File: config.mk
export PLATFORM = ihp-sg13g2
export DESIGN_NAME = axil_cmdreg_ctrl
export DESIGN_NICKNAME = d
export VERILOG_FILES = /design/src/rtl/axil_cmdreg_ctrl.sv
export SDC_FILE = /design/constraint.sdc
export NUM_CORES = 1
export LEC_CHECK = 0
export BUFFER_PORTS_ARGS = -buffer_cell sg13g2_buf_4
export CORE_MARGIN = 20
export CORE_UTILIZATION = 57
export DETAILED_ROUTE_END_ITERATION = 8
export GPL_ROUTABILITY_DRIVEN = 0
export PLACE_DENSITY_LB_ADDON = 0.08
export SYNTH_ARGS = -nofsm -noshare
export SYNTH_HDL_FRONTEND = slang
export SYNTH_SLANG_ARGS = --single-unit
File: constraint.sdc
create_clock -name clk -period 1.8 [get_ports clk]
set_clock_uncertainty 0.1 [all_clocks]
set_input_delay 0.09 -clock clk [delete_from_list [all_inputs] [get_ports clk]]
set_output_delay 0.09 -clock clk [all_outputs]
set_load 0.01 [all_outputs]
File: src/rtl/axil_cmdreg_ctrl.sv
// AXI-Lite slave for a 4-word command register file driving a DMA-style engine.
// Optional macro AXIL_SKID_EN lets AW/W be captured while a B response is stalled.
module axil_cmdreg_ctrl #(
  parameter int DATA_W = 32,
  parameter int ADDR_W = 4,
  parameter int CNT_W  = 16
) (
  input  logic                  clk,
  input  logic                  rst,
  input  logic                  s_awvalid,
  output logic                  s_awready,
  input  logic [ADDR_W-1:0]     s_awaddr,
  input  logic                  s_wvalid,
  output logic                  s_wready,
  input  logic [DATA_W-1:0]     s_wdata,
  input  logic [DATA_W/8-1:0]   s_wstrb,
  output logic                  s_bvalid,
  input  logic                  s_bready,
  output logic [1:0]            s_bresp,
  input  logic                  s_arvalid,
  output logic                  s_arready,
  input  logic [ADDR_W-1:0]     s_araddr,
  output logic                  s_rvalid,
  input  logic                  s_rready,
  output logic [DATA_W-1:0]     s_rdata,
  output logic [1:0]            s_rresp,
  input  logic                  cmd_busy,
  output logic [2*DATA_W-1:0]   cmd_addr,
  output logic                  cmd_start
);

  localparam int STRB_W = DATA_W / 8;

  function automatic logic [DATA_W-1:0] strb_merge(input logic [DATA_W-1:0] old_v,
                                                   input logic [DATA_W-1:0] new_v,
                                                   input logic [STRB_W-1:0] strb);
    logic [DATA_W-1:0] r;
    r = old_v;
    for (int k = 0; k < STRB_W; k++) begin
      if (strb[k]) r[k*8 +: 8] = new_v[k*8 +: 8];
    end
    return r;
  endfunction

  logic                aw_full_q, aw_full_d;
  logic                w_full_q, w_full_d;
  logic [1:0]          aw_idx_q, aw_idx_d;
  logic [DATA_W-1:0]   w_data_q, w_data_d;
  logic [STRB_W-1:0]   w_strb_q, w_strb_d;
  logic                bvalid_q, bvalid_d;
  logic                rvalid_q, rvalid_d;
  logic [DATA_W-1:0]   rdata_q, rdata_d;
  logic [DATA_W-1:0]   ctrl_q, ctrl_d;
  logic [DATA_W-1:0]   lo_q, lo_d;
  logic [DATA_W-1:0]   hi_q, hi_d;
  logic [CNT_W-1:0]    cnt_q, cnt_d;
  logic                start_q, start_d;

  logic                aw_rdy, w_rdy, ar_rdy;
  logic                aw_hs, w_hs, ar_hs, commit;
  logic [DATA_W-1:0]   wr_cur, wr_merged, status_w, rd_mux;
  logic                unused_addr;

  assign unused_addr = ^{s_awaddr, s_araddr};
  assign status_w    = {cnt_q, {(DATA_W-CNT_W-1){1'b0}}, cmd_busy};

  always_comb begin
`ifdef AXIL_SKID_EN
    aw_rdy = !aw_full_q;
    w_rdy  = !w_full_q;
`else
    aw_rdy = !aw_full_q && !bvalid_q;
    w_rdy  = !w_full_q && !bvalid_q;
`endif
    ar_rdy = !rvalid_q || s_rready;
    aw_hs  = s_awvalid && aw_rdy;
    w_hs   = s_wvalid && w_rdy;
    ar_hs  = s_arvalid && ar_rdy;
    commit = aw_full_q && w_full_q && (!bvalid_q || s_bready);

    unique case (aw_idx_q)
      2'd0:    wr_cur = ctrl_q;
      2'd2:    wr_cur = lo_q;
      2'd3:    wr_cur = hi_q;
      default: wr_cur = '0;
    endcase
    wr_merged = strb_merge(wr_cur, w_data_q, w_strb_q);

    unique case (s_araddr[3:2])
      2'd0:    rd_mux = ctrl_q;
      2'd1:    rd_mux = status_w;
      2'd2:    rd_mux = lo_q;
      default: rd_mux = hi_q;
    endcase
  end

  always_comb begin
    aw_full_d = aw_full_q;
    w_full_d  = w_full_q;
    aw_idx_d  = aw_idx_q;
    w_data_d  = w_data_q;
    w_strb_d  = w_strb_q;
    bvalid_d  = bvalid_q;
    rvalid_d  = rvalid_q;
    rdata_d   = rdata_q;
    ctrl_d    = ctrl_q;
    lo_d      = lo_q;
    hi_d      = hi_q;
    cnt_d     = cnt_q;
    start_d   = 1'b0;

    // A slot can only be captured while empty and only committed while full,
    // so capture and commit never collide on the same slot.
    if (commit) begin
      aw_full_d = 1'b0;
      w_full_d  = 1'b0;
      cnt_d     = cnt_q + CNT_W'(1);
      unique case (aw_idx_q)
        2'd0: begin
          ctrl_d  = wr_merged & ~{{(DATA_W-1){1'b0}}, 1'b1};
          start_d = w_strb_q[0] && w_data_q[0];
        end
        2'd2:    lo_d = wr_merged;
        2'd3:    hi_d = wr_merged;
        default: ;
      endcase
    end
    if (aw_hs) begin
      aw_full_d = 1'b1;
      aw_idx_d  = s_awaddr[3:2];
    end
    if (w_hs) begin
      w_full_d = 1'b1;
      w_data_d = s_wdata;
      w_strb_d = s_wstrb;
    end

    if (bvalid_q && s_bready) bvalid_d = 1'b0;
    if (commit)               bvalid_d = 1'b1;

    if (s_rready) rvalid_d = 1'b0;
    if (ar_hs) begin
      rvalid_d = 1'b1;
      rdata_d  = rd_mux;
    end
  end

  always_ff @(posedge clk) begin
    if (rst) begin
      aw_full_q <= 1'b0;
      w_full_q  <= 1'b0;
      bvalid_q  <= 1'b0;
      rvalid_q  <= 1'b0;
      rdata_q   <= '0;
      ctrl_q    <= '0;
      lo_q      <= '0;
      hi_q      <= '0;
      cnt_q     <= '0;
      start_q   <= 1'b0;
    end else begin
      aw_full_q <= aw_full_d;
      w_full_q  <= w_full_d;
      bvalid_q  <= bvalid_d;
      rvalid_q  <= rvalid_d;
      rdata_q   <= rdata_d;
      ctrl_q    <= ctrl_d;
      lo_q      <= lo_d;
      hi_q      <= hi_d;
      cnt_q     <= cnt_d;
      start_q   <= start_d;
    end
  end

  // Slot payloads are qualified by the full flags, so they need no reset.
  always_ff @(posedge clk) begin
    aw_idx_q <= aw_idx_d;
    w_data_q <= w_data_d;
    w_strb_q <= w_strb_d;
  end

  assign s_awready = aw_rdy;
  assign s_wready  = w_rdy;
  assign s_arready = ar_rdy;
  assign s_bvalid  = bvalid_q;
  assign s_bresp   = 2'b00;
  assign s_rvalid  = rvalid_q;
  assign s_rdata   = rdata_q;
  assign s_rresp   = 2'b00;
  assign cmd_addr  = {hi_q, lo_q};
  assign cmd_start = start_q;

endmodule

File: ihp-sg13g2_excerpts/config.mk
# From ihp-sg13g2/config.mk (excerpt)
# A value set with ?= is a default, which the design's own settings replace.
export DONT_USE_CELLS += \
sg13g2_lgcp_1 \
sg13g2_sighold \
sg13g2_slgcp_1 \
sg13g2_dfrbp_2
export MIN_ROUTING_LAYER    ?= Metal2
export MAX_ROUTING_LAYER    ?= Metal5
File: ihp-sg13g2_excerpts/tech.lef
# From ihp-sg13g2/lef/sg13g2_tech.lef (excerpt)
LAYER Metal1
  TYPE ROUTING ;
  DIRECTION HORIZONTAL ;
  PITCH 0.42 ;
  WIDTH 0.16 ;
END Metal1
LAYER Metal2
  TYPE ROUTING ;
  DIRECTION VERTICAL ;
  PITCH 0.48 ;
  WIDTH 0.20 ;
END Metal2
LAYER Metal3
  TYPE ROUTING ;
  DIRECTION HORIZONTAL ;
  PITCH 0.42 ;
  WIDTH 0.20 ;
END Metal3
LAYER Metal4
  TYPE ROUTING ;
  DIRECTION VERTICAL ;
  PITCH 0.48 ;
  WIDTH 0.20 ;
END Metal4
LAYER Metal5
  TYPE ROUTING ;
  DIRECTION HORIZONTAL ;
  PITCH 0.42 ;
  WIDTH 0.20 ;
END Metal5
# From ihp-sg13g2/lef/sg13g2_stdcell.lef (excerpt)
SITE CoreSite
  CLASS CORE ;
  SIZE 0.48 BY 3.78 ;
END CoreSite
File: ihp-sg13g2_excerpts/setRC.tcl
# From ihp-sg13g2/setRC.tcl (excerpt)
# Resistance in kohm and capacitance in pF, per um of wire. Final timing uses extracted values instead.
set_layer_rc -layer Metal2 -resistance 2.53519E-03 -capacitance 1.69121E-04
set_layer_rc -layer Metal3 -resistance 1.54329E-03 -capacitance 1.82832E-04
set_layer_rc -layer Metal4 -resistance 6.31424E-04 -capacitance 1.66454E-04
set_layer_rc -layer Metal5 -resistance 6.84051E-04 -capacitance 8.57431E-05
set_wire_rc -signal -resistance 2.07259E-03 -capacitance 1.73072E-04
set_wire_rc -clock -resistance 2.48603E-03 -capacitance 1.44812E-04
File: ihp-sg13g2_excerpts/cells.lib
/* Parts of the Liberty data used for synthesis and timing (excerpt, values as in the source). It
   holds, for a selection of cell families, the type with the most total area after synthesis of run
   1. It also covers part of the worst setup path after synthesis of run 1. Some of that path's arcs
   have their delay table, in full. Of an arc's conditions, only those that set its delay on the
   path are kept. Other cells, attributes and tables are omitted. */
/* ihp-sg13g2/lib/sg13g2_stdcell_typ_1p20V_25C.lib */
library (sg13g2_stdcell_typ_1p20V_25C) {
  delay_model : table_lookup;
  capacitive_load_unit (1,pf);
  leakage_power_unit : "1pW";
  time_unit : "1ns";
  voltage_unit : "1V";
  input_threshold_pct_fall : 50;
  input_threshold_pct_rise : 50;
  nom_temperature : 25;
  nom_voltage : 1.2;
  output_threshold_pct_fall : 50;
  output_threshold_pct_rise : 50;
  slew_lower_threshold_pct_fall : 20;
  slew_lower_threshold_pct_rise : 20;
  slew_upper_threshold_pct_fall : 80;
  slew_upper_threshold_pct_rise : 80;
  operating_conditions (sg13g2_stdcell_typ_1p20V_25C) {
    process : 1;
    temperature : 25;
    voltage : 1.2;
  }
  lu_table_template (TIMING_DELAY_7x7ds1) {
    variable_1 : input_net_transition;
    variable_2 : total_output_net_capacitance;
  }
  cell (sg13g2_a21oi_1) {
    area : 9.072;
    cell_leakage_power : 114.477;
    pin (Y) {
      direction : "output";
      function : "!((A1*A2)+B1)";
    }
    pin (A1) {
      direction : "input";
      capacitance : 0.00301392;
    }
    pin (A2) {
      direction : "input";
      capacitance : 0.00304949;
    }
    pin (B1) {
      direction : "input";
      capacitance : 0.00287829;
    }
  }
  cell (sg13g2_buf_16) {
    area : 45.36;
    pin (X) {
      direction : "output";
      function : "A";
      timing () {
        related_pin : "A";
        timing_sense : positive_unate;
        timing_type : combinational;
        cell_rise (TIMING_DELAY_7x7ds1) {
          index_1 ("0.0186, 0.0966, 0.174, 0.3294, 0.6408, 1.263, 2.5074");
          index_2 ("0.001, 0.3744, 0.624, 1.0368, 1.728, 2.88, 4.8");
          values ( \
            "0.0559696, 0.129942, 0.174003, 0.246122, 0.366899, 0.567565, 0.901839", \
            "0.09361, 0.168776, 0.212744, 0.284899, 0.405533, 0.606663, 0.940961", \
            "0.118026, 0.195208, 0.238981, 0.311206, 0.431669, 0.632459, 0.966917", \
            "0.153532, 0.234971, 0.278392, 0.350112, 0.470125, 0.670778, 1.00496", \
            "0.20233, 0.294003, 0.336776, 0.408536, 0.527923, 0.72739, 1.06152", \
            "0.267844, 0.375442, 0.419163, 0.490642, 0.60992, 0.808407, 1.14129", \
            "0.357741, 0.487835, 0.534002, 0.609052, 0.728364, 0.926306, 1.25873" \
          );
        }
      }
    }
    pin (A) {
      direction : "input";
      capacitance : 0.0170499;
    }
  }
  cell (sg13g2_dfrbpq_1) {
    area : 48.9888;
    cell_leakage_power : 510.516;
    pin (Q) {
      direction : "output";
      function : "IQ";
      timing () {
        related_pin : "CLK";
        timing_sense : non_unate;
        timing_type : rising_edge;
        cell_rise (TIMING_DELAY_7x7ds1) {
          index_1 ("0.0186, 0.0966, 0.174, 0.3294, 0.6408, 1.263, 2.5074");
          index_2 ("0.001, 0.0234, 0.039, 0.0648, 0.108, 0.18, 0.3");
          values ( \
            "0.156312, 0.221556, 0.264872, 0.336742, 0.456284, 0.655461, 0.98727", \
            "0.193883, 0.259702, 0.303134, 0.374646, 0.494267, 0.693571, 1.02603", \
            "0.219552, 0.28525, 0.328671, 0.400172, 0.519756, 0.718981, 1.05283", \
            "0.258003, 0.323679, 0.367198, 0.438686, 0.558207, 0.75734, 1.0894", \
            "0.313349, 0.378983, 0.422406, 0.494019, 0.613563, 0.812697, 1.14462", \
            "0.389671, 0.455303, 0.498808, 0.570266, 0.689911, 0.889149, 1.22102", \
            "0.492522, 0.55849, 0.601935, 0.673454, 0.793027, 0.992345, 1.32417" \
          );
        }
      }
    }
    pin (CLK) {
      direction : "input";
      capacitance : 0.00276968;
    }
    pin (D) {
      direction : "input";
      capacitance : 0.00141962;
    }
    pin (RESET_B) {
      direction : "input";
      capacitance : 0.00508666;
    }
    ff (IQ,IQN) {
      clear : "RESET_B'";
      clocked_on : "CLK";
      next_state : "D";
    }
  }
  cell (sg13g2_mux2_1) {
    area : 18.144;
    cell_leakage_power : 246.339;
    pin (X) {
      direction : "output";
      function : "(!S*A0)+(S*A1)";
      timing () {
        related_pin : "S";
        timing_sense : negative_unate;
        timing_type : combinational;
        when : "(A0 * !A1)";
        cell_fall (TIMING_DELAY_7x7ds1) {
          index_1 ("0.0186, 0.0966, 0.174, 0.3294, 0.6408, 1.263, 2.5074");
          index_2 ("0.001, 0.0234, 0.039, 0.0648, 0.108, 0.18, 0.3");
          values ( \
            "0.138607, 0.204684, 0.240811, 0.299048, 0.395457, 0.555442, 0.821987", \
            "0.171992, 0.237997, 0.274246, 0.332492, 0.428918, 0.58914, 0.855724", \
            "0.193266, 0.259153, 0.295551, 0.353757, 0.450214, 0.610351, 0.876965", \
            "0.223782, 0.289763, 0.326061, 0.384371, 0.480781, 0.640974, 0.90745", \
            "0.268417, 0.334422, 0.370815, 0.429111, 0.525507, 0.685743, 0.952196", \
            "0.330238, 0.396961, 0.433315, 0.491585, 0.588106, 0.748273, 1.01484", \
            "0.412935, 0.481315, 0.517845, 0.576458, 0.672935, 0.833431, 1.0999" \
          );
        }
      }
    }
    pin (A0) {
      direction : "input";
      capacitance : 0.00278055;
    }
    pin (A1) {
      direction : "input";
      capacitance : 0.00288461;
    }
    pin (S) {
      direction : "input";
      capacitance : 0.00505031;
    }
  }
  cell (sg13g2_o21ai_1) {
    area : 9.072;
    cell_leakage_power : 126.64;
    pin (Y) {
      direction : "output";
      function : "!((A1+A2)*B1)";
    }
    pin (A1) {
      direction : "input";
      capacitance : 0.00337155;
    }
    pin (A2) {
      direction : "input";
      capacitance : 0.0033406;
    }
    pin (B1) {
      direction : "input";
      capacitance : 0.00320963;
    }
  }
}
Word-level counts from Yosys, hierarchy flattened. Index checks and enable logic that the tools add are counted.

Flip-flop bits (word level): 186. Latch bits: 0. RAM bits: 0. Bits in read-only memories: 0. Input port bits: 52. Output and inout port bits: 106. Word-level logic and storage cells: 58. Memories kept: 0.

Add/subtract/negate cells: 1. $mul: 0. Divide/modulo/power cells: 0. Order comparisons: 0. Eq/ne operators: 4. Shifts and indexed selects: 0. Multiplexer cells: 13. Bitwise operators: 2. Reductions and logical operators: 25.

Operators by type and width (count): one-hot mux 32 bit (3 select lines) (1); one-hot mux 32 bit (2 select lines) (1); two-way mux 8 bit (4); adder 16 x 1 -> 16 bit (second input constant) (1); logical AND 1 bit (9); nonzero test 2 bit (4); two-way mux 1 bit (7); equality test 2 bit (second input constant) (3); AND reduction 2 bit (3); logical NOT 1 bit (4); logical NOT 2 bit (2); OR reduction 3 bit (1); equality test 2 x 1 -> 1 bit (second input constant) (1); logical OR 1 bit (2); NOT 1 bit (2).

Logic depth before layout (Yosys ltp). Gate-level depths: netlist of run 1.

Depth in word-level cells: 5. Mapped depth: 7. Depth with buffers taken out: 4.

Worst setup path before layout of run 1. No wires, ideal clock.

Kind: reg-to-reg. From: reg cnt_q[5]. To: reg cnt_q[15]. Arrival: 0.995 ns. Path slack: 0.583 ns. Cell stages (with the launch flop): 8. Path buffers: 3. Period minus slack after synthesis: 1.217 ns. Cells stage by stage: dfrbpq_1 > buf_16 > and3_1 > buf_2 > nand4_1 > buf_4 > nor4_2 > mux2_1.

Longest elaborated chain between the ends: 1.

RTL lines: start, declared (RTL line 56) `logic [CNT_W-1:0] cnt_q, cnt_d;`; start signal, assigned (RTL line 169) `cnt_q <= cnt_d;`; adder 16 x 1 -> 16 bit (RTL line 117) `cnt_d = cnt_q + CNT_W'(1);`.

No other way between the ends. A chain may end at the register's enable or synchronous reset.

Final worst setup path of run 1.
From: in rst. To: reg rvalid_q (netlist: s_rvalid).

RTL lines: start, declared (RTL line 9) `input logic rst,`; end signal, assigned (RTL line 164) `rvalid_q <= rvalid_d;`; end, declared (RTL line 51) `logic rvalid_q, rvalid_d;`.

No word-level cell between the ends.

Use of the excerpt's cells after synthesis of run 1.
Cells by type: dfrbpq_1 (count 186, area 9111.9 µm²); mux2_1 (count 91, area 1651.1 µm²); a21oi_1 (count 118, area 1070.5 µm²); o21ai_1 (count 96, area 870.9 µm²); buf_16 (count 1, area 45.4 µm²); other types (33) (count 342, area 3975.4 µm²); total (count 834, area 16725.1 µm²).

Worst setup path after synthesis of run 1, arc by arc. No wires, ideal clock.

Kind: reg-to-reg. Clock arrival at the launching flip-flop: 0.0000 ns.

Arcs: dfrbpq_1 (arc CLK->Q, edges rise->rise, slew at the input 0.0000 ns, load 0.0173 pF, arc delay 0.1948 ns); buf_16 (arc A->X, edges rise->rise, slew at the input 0.0798 ns, load 0.0224 pF, arc delay 0.0898 ns); and3_1 (arc A->X, edges rise->rise, slew at the input 0.0225 ns, load 0.0027 pF, arc delay 0.0971 ns); buf_2 (arc A->X, edges rise->rise, slew at the input 0.0315 ns, load 0.0124 pF, arc delay 0.0798 ns); nand4_1 (arc C->Y, edges rise->fall, slew at the input 0.0377 ns, load 0.0036 pF, arc delay 0.1058 ns); buf_4 (arc A->X, edges fall->fall, slew at the input 0.0839 ns, load 0.0232 pF, arc delay 0.1093 ns); nor4_2 (arc A->Y, edges fall->rise, slew at the input 0.0345 ns, load 0.0051 pF, arc delay 0.1410 ns); mux2_1 (arc S->X, edges rise->fall, slew at the input 0.1121 ns, load 0.0014 pF, arc delay 0.1775 ns).

Arrival: 0.9952 ns. Required time: 1.5782 ns. Path slack: 0.5830 ns.

==> results of run 1 <==
[routing by layer]
metal / track usage / vias to the layer above
Metal1: - / 3933
Metal2: 0.2728 / 3496
Metal3: 0.1781 / 189
Metal4: 0.00009918 / 0
Metal5: 0 / -
[through the flow]
stage	utilization	total power, mW	setup slack [ps]	cells	cell area (um^2)
finish	0.7899	10.99	124.6	1286	22450
detailed placement	0.7077	6.988	291.4	1182	20110
global placement	0.7077	6.969	353.0	1182	20110
global route	0.7899	11.30	59.77	1286	22450
CTS	0.7899	11.00	181.4	1286	22450
floorplan	-	6.647	583.0	1022	18090
[synth_stat cells (all sizes together)]
master	instances	share of area
a21o	2	0.0015
a21oi	118	0.064
a221oi	47	0.041
and2	8	0.0044
and3	32	0.024
and4	1	0.00087
buf	84	0.052
dfrbpq	186	0.54
inv	11	0.0037
mux2	91	0.099
mux4	16	0.036
nand2	48	0.021
nand2b	3	0.0016
nand3	4	0.0022
nand3b	1	0.00076
nand4	4	0.0026
nor2	34	0.015
nor2b	10	0.0056
nor3	19	0.011
nor4	7	0.0072
o21ai	96	0.052
or3	2	0.0015
or4	2	0.0017
tiehi	1	0.00043
tielo	1	0.00043
xnor2	1	0.00087
xor2	5	0.0043
[final cells by class]
cell class,instances,area [um^2]
Clock inverter,6,32.66
Clock buffer,49,1504
Inverter,11,61.69
Timing Repair Buffer,293,3694
Fill cell,1114,5971
Sequential cell,186,9112
Multi-Input combinational cell,551,6666
Tie cell,190,1379
[cells by family (layout without fill, tap and decap cells)]
group	count (synthesis)	count (layout)
flops	186	186
other cells	2	190
buf+inv	95	359
simple gates	175	175
mux	107	107
xor+xnor	6	6
compound gates	263	263
[critical path, cell delays in order]
cell and delay, ps:
dlygate4sd3_1 370, buf_4 100, buf_1 150, buf_1 200
buf_1 220, buf_1 220, a21oi_1 70, dlygate4sd3_1 400
[power by group]
| part | internal [mW] | switching (mW) |
|---|---|---|
| Clock | 2.65 | 1.31 |
| Sequential | 5.88 | 0.126 |
| Combinational | 0.511 | 0.518 |
[worst max path at each step]
stage	slack [ps]	end	startpoint
after floorplan	580	cnt_q[15]	cnt_q[5]
after global placement	350	ctrl_q[5]	aw_idx_q[0]
final	120	s_rvalid	rst
after CTS	180	s_rvalid	rst
after global routing	60	s_rvalid	rst
after detailed placement	290	lo_q[1]	aw_idx_q[0]
[registers in the layout (all words and copies together) (netlist names)]
name	count
hi_q	32
aw_idx_q	2
lo_q	32
aw_full_q	1
w_full_q	1
s_rvalid	1
cmd_start	1
cnt_q	16
s_rdata	32
ctrl_q	31
w_data_q	32
w_strb_q	4
s_bvalid	1
==> metrics.yaml, run 1 <==
global_route:
  grt_pass1_vias: 7899
  grt-ovfl-total: 0
  grt_max_degree: 17
  grt_pass1_wl_um: 56690
  grt_usage: 0.1101
  antenna_found_initial: 0
clock_network:
  path_clk_slew_ps: 30
  clock_latency_ps: 370
  cts_root_buf: "buf_8"
  htreeDepth: 5
  clock_sinks: 186
  postCtsSetupRepairBufs: 0
  cts-resized-gates: 0
  cts_hold_buf: 49
  cts_made_buffers: 49
  clock_path_buffers: 3
  cts_tree: "done"
min_path:
  hold_depth: 4
  min-delay-start: "s_araddr[2]"
  hold_end: "s_rdata[8]"
  worstHoldPathType: "in2reg"
die:
  fp.coreArea_um2: 28420
  fp.dieW_um: 211.3
  ios: 158
  initial_core_util: 0.5885
  die-area_um2: 44650
  tap_cells: 0
  row_count: 44
  die_h_um: 211.3
sta:
  max_freq_mhz: 596.9
  slew_headroom: 0.8459
  min_period_ps: 1675
  timing.hold.ws_ps: 127.4
  rsz0062_at_grt: "no"
  fin_crit_sh: 0.9308
  setup_violations: 0
  final_hold_viol_count: 0
  setup_tns_ps: 0
  drv_fanout: 1
  slew_violations: 0
  tightest_slew_ps: 386.4
status:
  status: "finished with violations"
  violations: "fanout limit"
finish:
  area_growth_pct: 34.23
  layout_common_cells: "dfrbpq_1 (186), tiehi (186), buf_4 (151)"
  drive_gt1_frac: 0.1757
  antenna_cells: 0
  nets: 1334
power_and_ir_drop:
  peakVddDrop_mv: 15.86
  p_leak_nw: 552.9
  cellPowerDensity_nw_per_um2: 489.7
detailed_routing:
  vias: 7618
  via_per_inst: 5.924
  wl_metal4_um: 1093
  metal3_length_um: 16740
  post-route-drc-count: 0
  top_layer: "Metal4"
  wl_um: 37060
  first_pass_iters: 4
  drt-initial-drc-count: 519
  wl_metal2_um: 19220
  antenna_left: 0
  wire_per_inst_um: 28.82
flow_run:
  maxCapViolCount: 0
logic_synthesis:
  yosysSeqAreaShare: 0.5448
  synth_compound_area_frac: 0.1584
  synth-simple-area-share: 0.09980
  synth_comb_area_leader: "compound AO/OA/AOI/OAI gates"
  ys_warn_count: 1
  synth_cells: 834
  syn-cell-area_um2: 16730
  syn_area_per_cell_um2: 20.05
  synthMuxAreaShare: 0.1352
  yosysUniqueCellTypes: 38
  synth_seq_cells: 186
  synth-xor-area-share: 0.005207
placed_design:
  portBuffers: 149
  hpwl_um: 27480
setup_path:
  critPathRequiredTime_ps: 1950
  cp_max_fo: 8
  crit_type: "in2reg"
  cp-start-kind: "primary input"
  r2r_setup_slack_ps: 170
  arrival_ps: 1830
  cp-end-kind: "flip-flop"
  reg2regPathDepth: 7
  regToRegStartpoint: "s_rvalid"
  r2r_end: "s_rdata[0]"
Power figures use the tool's default switching activity.
==> run 2, diff against run 1 <==
Settings changed: ABC_AREA set to 1, CORE_UTILIZATION 57 to 60.
Clock period 1.8 ns to 2.2 ns, I/O delays scaled along.
==> metrics.yaml, run 2 <==
sta:
  drv_fanout: 1  # unchanged
  setup_tns_ps: 0  # unchanged
  slew_headroom: 0.8285  # -0.01745
  rsz0062_at_grt: "no"
  tightest_slew_ps: 430.1  # +43.76 ps
  final_hold_viol_count: 0  # unchanged
  slew_violations: 0  # unchanged
  max_freq_mhz: 525.8
  fin_crit_sh: 0.8645
  final.setup.worst_slack_ps: 298.2  # +173.6 ps
  setup_violations: 0  # unchanged
  min_period_ps: 1902
setup_path:
  reg2regPathDepth: 7  # unchanged
  r2r_setup_slack_ps: 300  # +130 ps
  r2r_end: "lo_q[16]"
  critPathRequiredTime_ps: 2340  # +390 ps
  arrival_ps: 2040  # +210 ps
  cp-start-kind: "flip-flop"
  regToRegStartpoint: "aw_idx_q[1]"
  cp-end-kind: "flip-flop"
  crit_type: "reg2reg"
  cp_max_fo: 8  # unchanged
logic_synthesis:
  netlist.area_leader.share: 0.5870  # +0.04216
  yosys-top-cells-area: "dfrbpq_1 (59%), a21oi_1 (13%), o21ai_1 (7.9%)"
  synth_cells: 881  # +5.6%
  yosysUniqueCellTypes: 24  # -37%
  synthMostInstantiatedCell: "a21oi_1"
  yosysSeqAreaShare: 0.5870  # +0.04216
  ys_warn_count: 1  # unchanged
  syn_area_per_cell_um2: 17.62  # -12%
  ys_top_cells_by_count: "a21oi_1 (216), dfrbpq_1 (186), o21ai_1 (136), buf_1 (78), a22oi_1 (51)"
  synth_flop_cell: "dfrbpq_1"
  yosysTopAreaCell: "dfrbpq_1"
  syn-cell-area_um2: 15530  # -7.2%
  synth_seq_cells: 186  # unchanged
clock_network:
  cts_tree: "done"
  clock_latency_ps: 370  # about the same
  postCtsSetupRepairBufs: 0  # unchanged
  cts-resized-gates: 0  # unchanged
  clock_sinks: 186  # unchanged
  htreeDepth: 5  # unchanged
  path_clk_slew_ps: 30  # about the same
  cts_made_buffers: 49  # unchanged
  clock_path_buffers: 3  # unchanged
  cts_root_buf: "buf_8"
die:
  tap_cells: 0  # unchanged
  fp.coreArea_um2: 24850  # -13%
  die-area_um2: 40340  # -9.6%
  ios: 158  # unchanged
  fp.dieW_um: 200.9  # -4.9%
  row_count: 41  # -6.8%
  initial_core_util: 0.6249  # +0.03639
  die_h_um: 200.9  # -4.9%
finish:
  layout_common_cells: "a21oi_1 (216), dfrbpq_1 (186), tiehi (186)"
  post-route-util: 0.8661  # +0.07617
  nets: 1390  # +4.2%
  final_common_cell: "a21oi_1"
  drive_gt1_frac: 0.1602  # -0.01553
  area_growth_pct: 38.60
  final_cell_area_um2: 21520  # -4.1%
  antenna_cells: 0  # unchanged
detailed_routing:
  wire_per_inst_um: 28.07  # -2.6%
  antenna_left: 0  # unchanged
  first_pass_iters: 5  # +1
  via_per_inst: 6.057  # +2.3%
  drt-initial-drc-count: 519  # unchanged
  vias: 8129  # +6.7%
  wl_um: 37670  # +1.6%
  post-route-drc-count: 0  # unchanged
min_path:
  min-delay-start: "s_wvalid"
  hold_depth: 3  # -1
  hold_end: "w_strb_q[3]"
  worstHoldPathType: "in2reg"
placed_design:
  dp_slack_ps: 431.6  # +140.3 ps
  portBuffers: 149  # unchanged
  placed_area_um2: 19230  # -4.4%
  hpwl_um: 27440  # -0.12%
flow_run:
  maxCapViolCount: 0  # unchanged
global_route:
  grt_usage: 0.1238  # +0.01364
  grt-ovfl-total: 0  # unchanged
  grt_max_degree: 17  # unchanged
  grt_pass1_wl_um: 57480  # +1.4%
  antenna_found_initial: 0  # unchanged
  grt_pass1_vias: 8050  # +1.9%
power_and_ir_drop:
  cellPowerDensity_nw_per_um2: 416.8  # -15%
  peakVddDrop_mv: 7.271  # -54%
  p_leak_nw: 397.3  # -28%
status:
  status: "finished with violations"
  violations: "fanout limit"
==> run 2: changes by cell type in the layout (fill, tap and decap cells not counted), sizes merged, moves of 13 or more <==
cell    previous run  this run
a21oi            118       216
a221oi            47        15
a22oi              0        51
and3              32         0
inv               17        39
mux2              91        32
mux4              16         0
nor2              34        47
o21ai             96       136
==> run 2: area by class of cell <==
class | count | area, um^2
clock inverters | 6 | 32.66
tie cells | 190 | 1379
inverters | 33 | 179.6
clock buffers | 49 | 1504
fillers | 802 | 3328
multi-input cells | 582 | 5654
repair buffers | 296 | 3658
flip-flops and latches | 186 | 9112
==> run 2: per-stage QoR <==
| step | hold WS [ps] | power, mW | instances |
|---|---|---|---|
| after detailed placement | 188.6 | 5.681 | 1241 |
| after floorplan | 124.1 | 5.343 | 1069 |
| after global placement | 185.9 | 5.658 | 1241 |
| after CTS | 23.17 | 8.941 | 1342 |
| final | 23.86 | 8.969 | 1342 |
| after global routing | 39.72 | 9.197 | 1342 |
==> run 2: how the worst max path moves through the flow <==
stage | start | to | slack, ps | cells after the start
final | aw_idx_q[1] | lo_q[16] | 300 | 7
after global routing | aw_idx_q[1] | lo_q[2] | 230 | 7
after CTS | aw_idx_q[1] | lo_q[16] | 350 | 7
after detailed placement | aw_idx_q[1] | lo_q[15] | 430 | 7
after global placement | aw_idx_q[1] | lo_q[6] | 490 | 7
after floorplan | s_bvalid | cnt_q[15] | 770 | 10
==> run 2: what timing repair did <==
action                                 CTS  global route
setup endpoints to repair                0             0
endpoints found under the hold margin   56             0
hold buffers                            46             0
==> run 2: cell families (layout without fill, tap and decap cells) <==
group                  count (synthesis)  count (layout)  share of synthesized area
AOI/OAI and AO/OA                    424             424                     0.2603
other                                  2             190                  0.0009350
DFF                                  186             186                     0.5870
and+or+nand+nor                      126             126                    0.06639
buffers and inverters                111             384                    0.04804
muxes                                 32              32                    0.03740
==> run 2: critical path, cell delays in order (launching register included) <==
cell	delay, ps
dfrbpq_1	190
inv_1	110
nor2_1	220
nor2b_1	430
buf_1	270
buf_1	240
o21ai_1	110
a21oi_1	100
==> run 2: power by group <==
group | internal [mW] | switching [mW]
Clock | 2.17 | 1.07
Combinational | 0.333 | 0.460
Sequential | 4.83 | 0.108
Total | 7.33 | 1.64
==> run 2: per-layer routing <==
layer   vias to the layer above  routed length, um  part of all wire  global-route usage
Metal1                     4050                  -                 -                   -
Metal3                      316              16120              0.43              0.1862
Metal2                     3757              19950              0.53              0.3222
Metal4                        6               1582             0.042            0.001883
Metal5                        -                 22           0.00058                   0
==> run 3, diff against run 2 <==
==> constraint.sdc (replaced) <==
create_clock -name clk -period 2.2 [get_ports clk]
set_clock_uncertainty 0.1 [all_clocks]
set_input_delay 0.22 -clock clk [delete_from_list [all_inputs] [get_ports clk]]
set_output_delay 0.22 -clock clk [all_outputs]
set_load 0.01 [all_outputs]
==> metrics.yaml, run 3 (synthesis results as in run 2) <==
status:
  status: "finished with violations"
  violations: "fanout limit"
setup_path:
  critPathRequiredTime_ps: 2340  # about the same
  crit_chain: "dlygate4sd3_1 > buf_4 > nor2_2 > nor2_2 > inv_1 > nor3_1 > buf_2 > buf_8 > buf_1 > buf_1 > o21ai_1 > a21oi_1"
  crit_type: "in2reg"
  cp_max_fo: 8  # unchanged
  critical_path.startpoint: "s_bready"
  regToRegStartpoint: "w_full_q"
  reg2regPathDepth: 10  # +3
  slowest_delay_ps: 350  # -80 ps
  arrival_ps: 2020  # -20 ps
  cp-start-kind: "primary input"
  cp-end-kind: "flip-flop"
  slowest_stage: "dlygate4sd3_1"
power_and_ir_drop:
  finalPower_mw: 8.947  # -0.24%
  p_leak_nw: 391.8  # -1.4%
  peakVddDrop_mv: 6.407  # -12%
  cellPowerDensity_nw_per_um2: 415.2  # -0.38%
min_path:
  hold_depth: 3  # unchanged
  worstHoldPathType: "in2reg"
  min-delay-start: "s_rready"
die:
  fp.dieW_um: 200.9  # unchanged
  initial_core_util: 0.6249  # unchanged
  die-area_um2: 40340  # unchanged
  row_count: 41  # unchanged
  die_h_um: 200.9  # unchanged
  fp.coreArea_um2: 24850  # unchanged
  ios: 158  # unchanged
  tap_cells: 0  # unchanged
clock_network:
  htreeDepth: 5  # unchanged
  clock_sinks: 186  # unchanged
  cts_root_buf: "buf_8"
  cts_made_buffers: 49  # unchanged
  cts_tree: "done"
  path_clk_slew_ps: 30  # about the same
  clock_path_buffers: 3  # unchanged
  clock_latency_ps: 370  # about the same
flow_run:
  maxCapViolCount: 0  # unchanged
detailed_routing:
  metal3_length_um: 16600  # +3.0%
  top_layer: "Metal5"
  wl_metal4_um: 2166  # +37%
  vias: 8216  # +1.1%
  antenna_left: 0  # unchanged
  wl_metal2_um: 19560  # -1.9%
  post-route-drc-count: 0  # unchanged
  first_pass_iters: 5  # unchanged
  via_per_inst: 6.104  # +0.77%
  drt-initial-drc-count: 799  # +54%
  wire_per_inst_um: 28.48  # +1.5%
  wl_um: 38340  # +1.8%
finish:
  antenna_cells: 0  # unchanged
  seqCellArea_um2: 9112  # unchanged
  nets: 1394  # +0.29%
  fill_cells: 815  # +1.6%
  multi_input_area_um2: 5654  # unchanged
  layout_common_cells: "a21oi_1 (216), dfrbpq_1 (186), tiehi (186)"
  drive_gt1_frac: 0.1657  # +0.005467
  final_common_cell: "a21oi_1"
  area_growth_pct: 38.80
  post-route-util: 0.8673  # +0.001241
placed_design:
  hpwl_um: 27790  # +1.2%
  portBuffers: 149  # unchanged
global_route:
  grt_usage: 0.1269  # +0.003097
  grt-ovfl-total: 0  # unchanged
  antenna_found_initial: 0  # unchanged
  grt_pass1_wl_um: 58660  # +2.1%
  grt_pass1_vias: 8123  # +0.91%
  grt_max_degree: 17  # unchanged
sta:
  slew_headroom: 0.8388  # +0.01033
  max_freq_mhz: 531.9  # +1.1%
  setup_violations: 0  # unchanged
  drv_fanout: 1  # unchanged
  min_period_ps: 1880  # -21.61 ps
  tightest_slew_ps: 404.2  # -25.89 ps
  timing.hold.ws_ps: 80.15  # +56.29 ps
  setup_tns_ps: 0  # unchanged
  slew_violations: 0  # unchanged
  fin_crit_sh: 0.8546  # -0.009822
  rsz0062_at_grt: "no"
  final_hold_viol_count: 0  # unchanged
run 3: area by class of cell:
cell class | instances | share of cell area
flip-flops and latches | 186 | 0.4228
multi-input cells | 582 | 0.2624
repair buffers | 300 | 0.1712
clock buffers | 49 | 0.06980
tie cells | 190 | 0.06399
inverters | 33 | 0.008335
clock inverters | 6 | 0.001516
run 3: worst max-delay path: cells and delay by family:
| family | cells | cell delay (ps) |
|---|---|---|
| buffers and inverters | 7 | 1210 |
| AO/OA/AOI/OAI | 2 | 140 |
| AND/OR/NAND/NOR | 3 | 450 |
run 3: final timing paths:
check / end / slack, ps
min reg2reg: cmd_start / 210
min: s_rvalid / 80
max reg2reg: ctrl_q[31] / 350
max: ctrl_q[31] / 320
run 3: layer usage:
metal,up-vias,GRT usage
Metal4,4,0.003878
Metal5,-,0
Metal3,415,0.1939
Metal2,3744,0.3245
Metal1,4053,-
run 3: timing repair:
action                                 4_1_cts  5_1_grt
endpoints found under the hold margin       45        0
setup buffers                                0        0
hold buffers                                43        0
gates resized for setup                      0        0
run 3: stage by stage:
| step | instance area [um^2] | worst slack (ps) | cells |
|---|---|---|---|
| finish | 21550 | 319.8 | 1346 |
| global route | 21550 | 228.2 | 1346 |
| CTS | 21550 | 372.3 | 1346 |
| detailed placement | 19310 | 364.5 | 1248 |
| global placement | 19300 | 510.3 | 1246 |
| floorplan | 16890 | 768.5 | 1069 |
run 3: where the power goes:
| group | internal, mW | switching [mW] |
|---|---|---|
| combinational | 0.328 | 0.460 |
| sequential | 4.83 | 0.115 |
| clock | 2.16 | 1.05 |
| total | 7.32 | 1.63 |
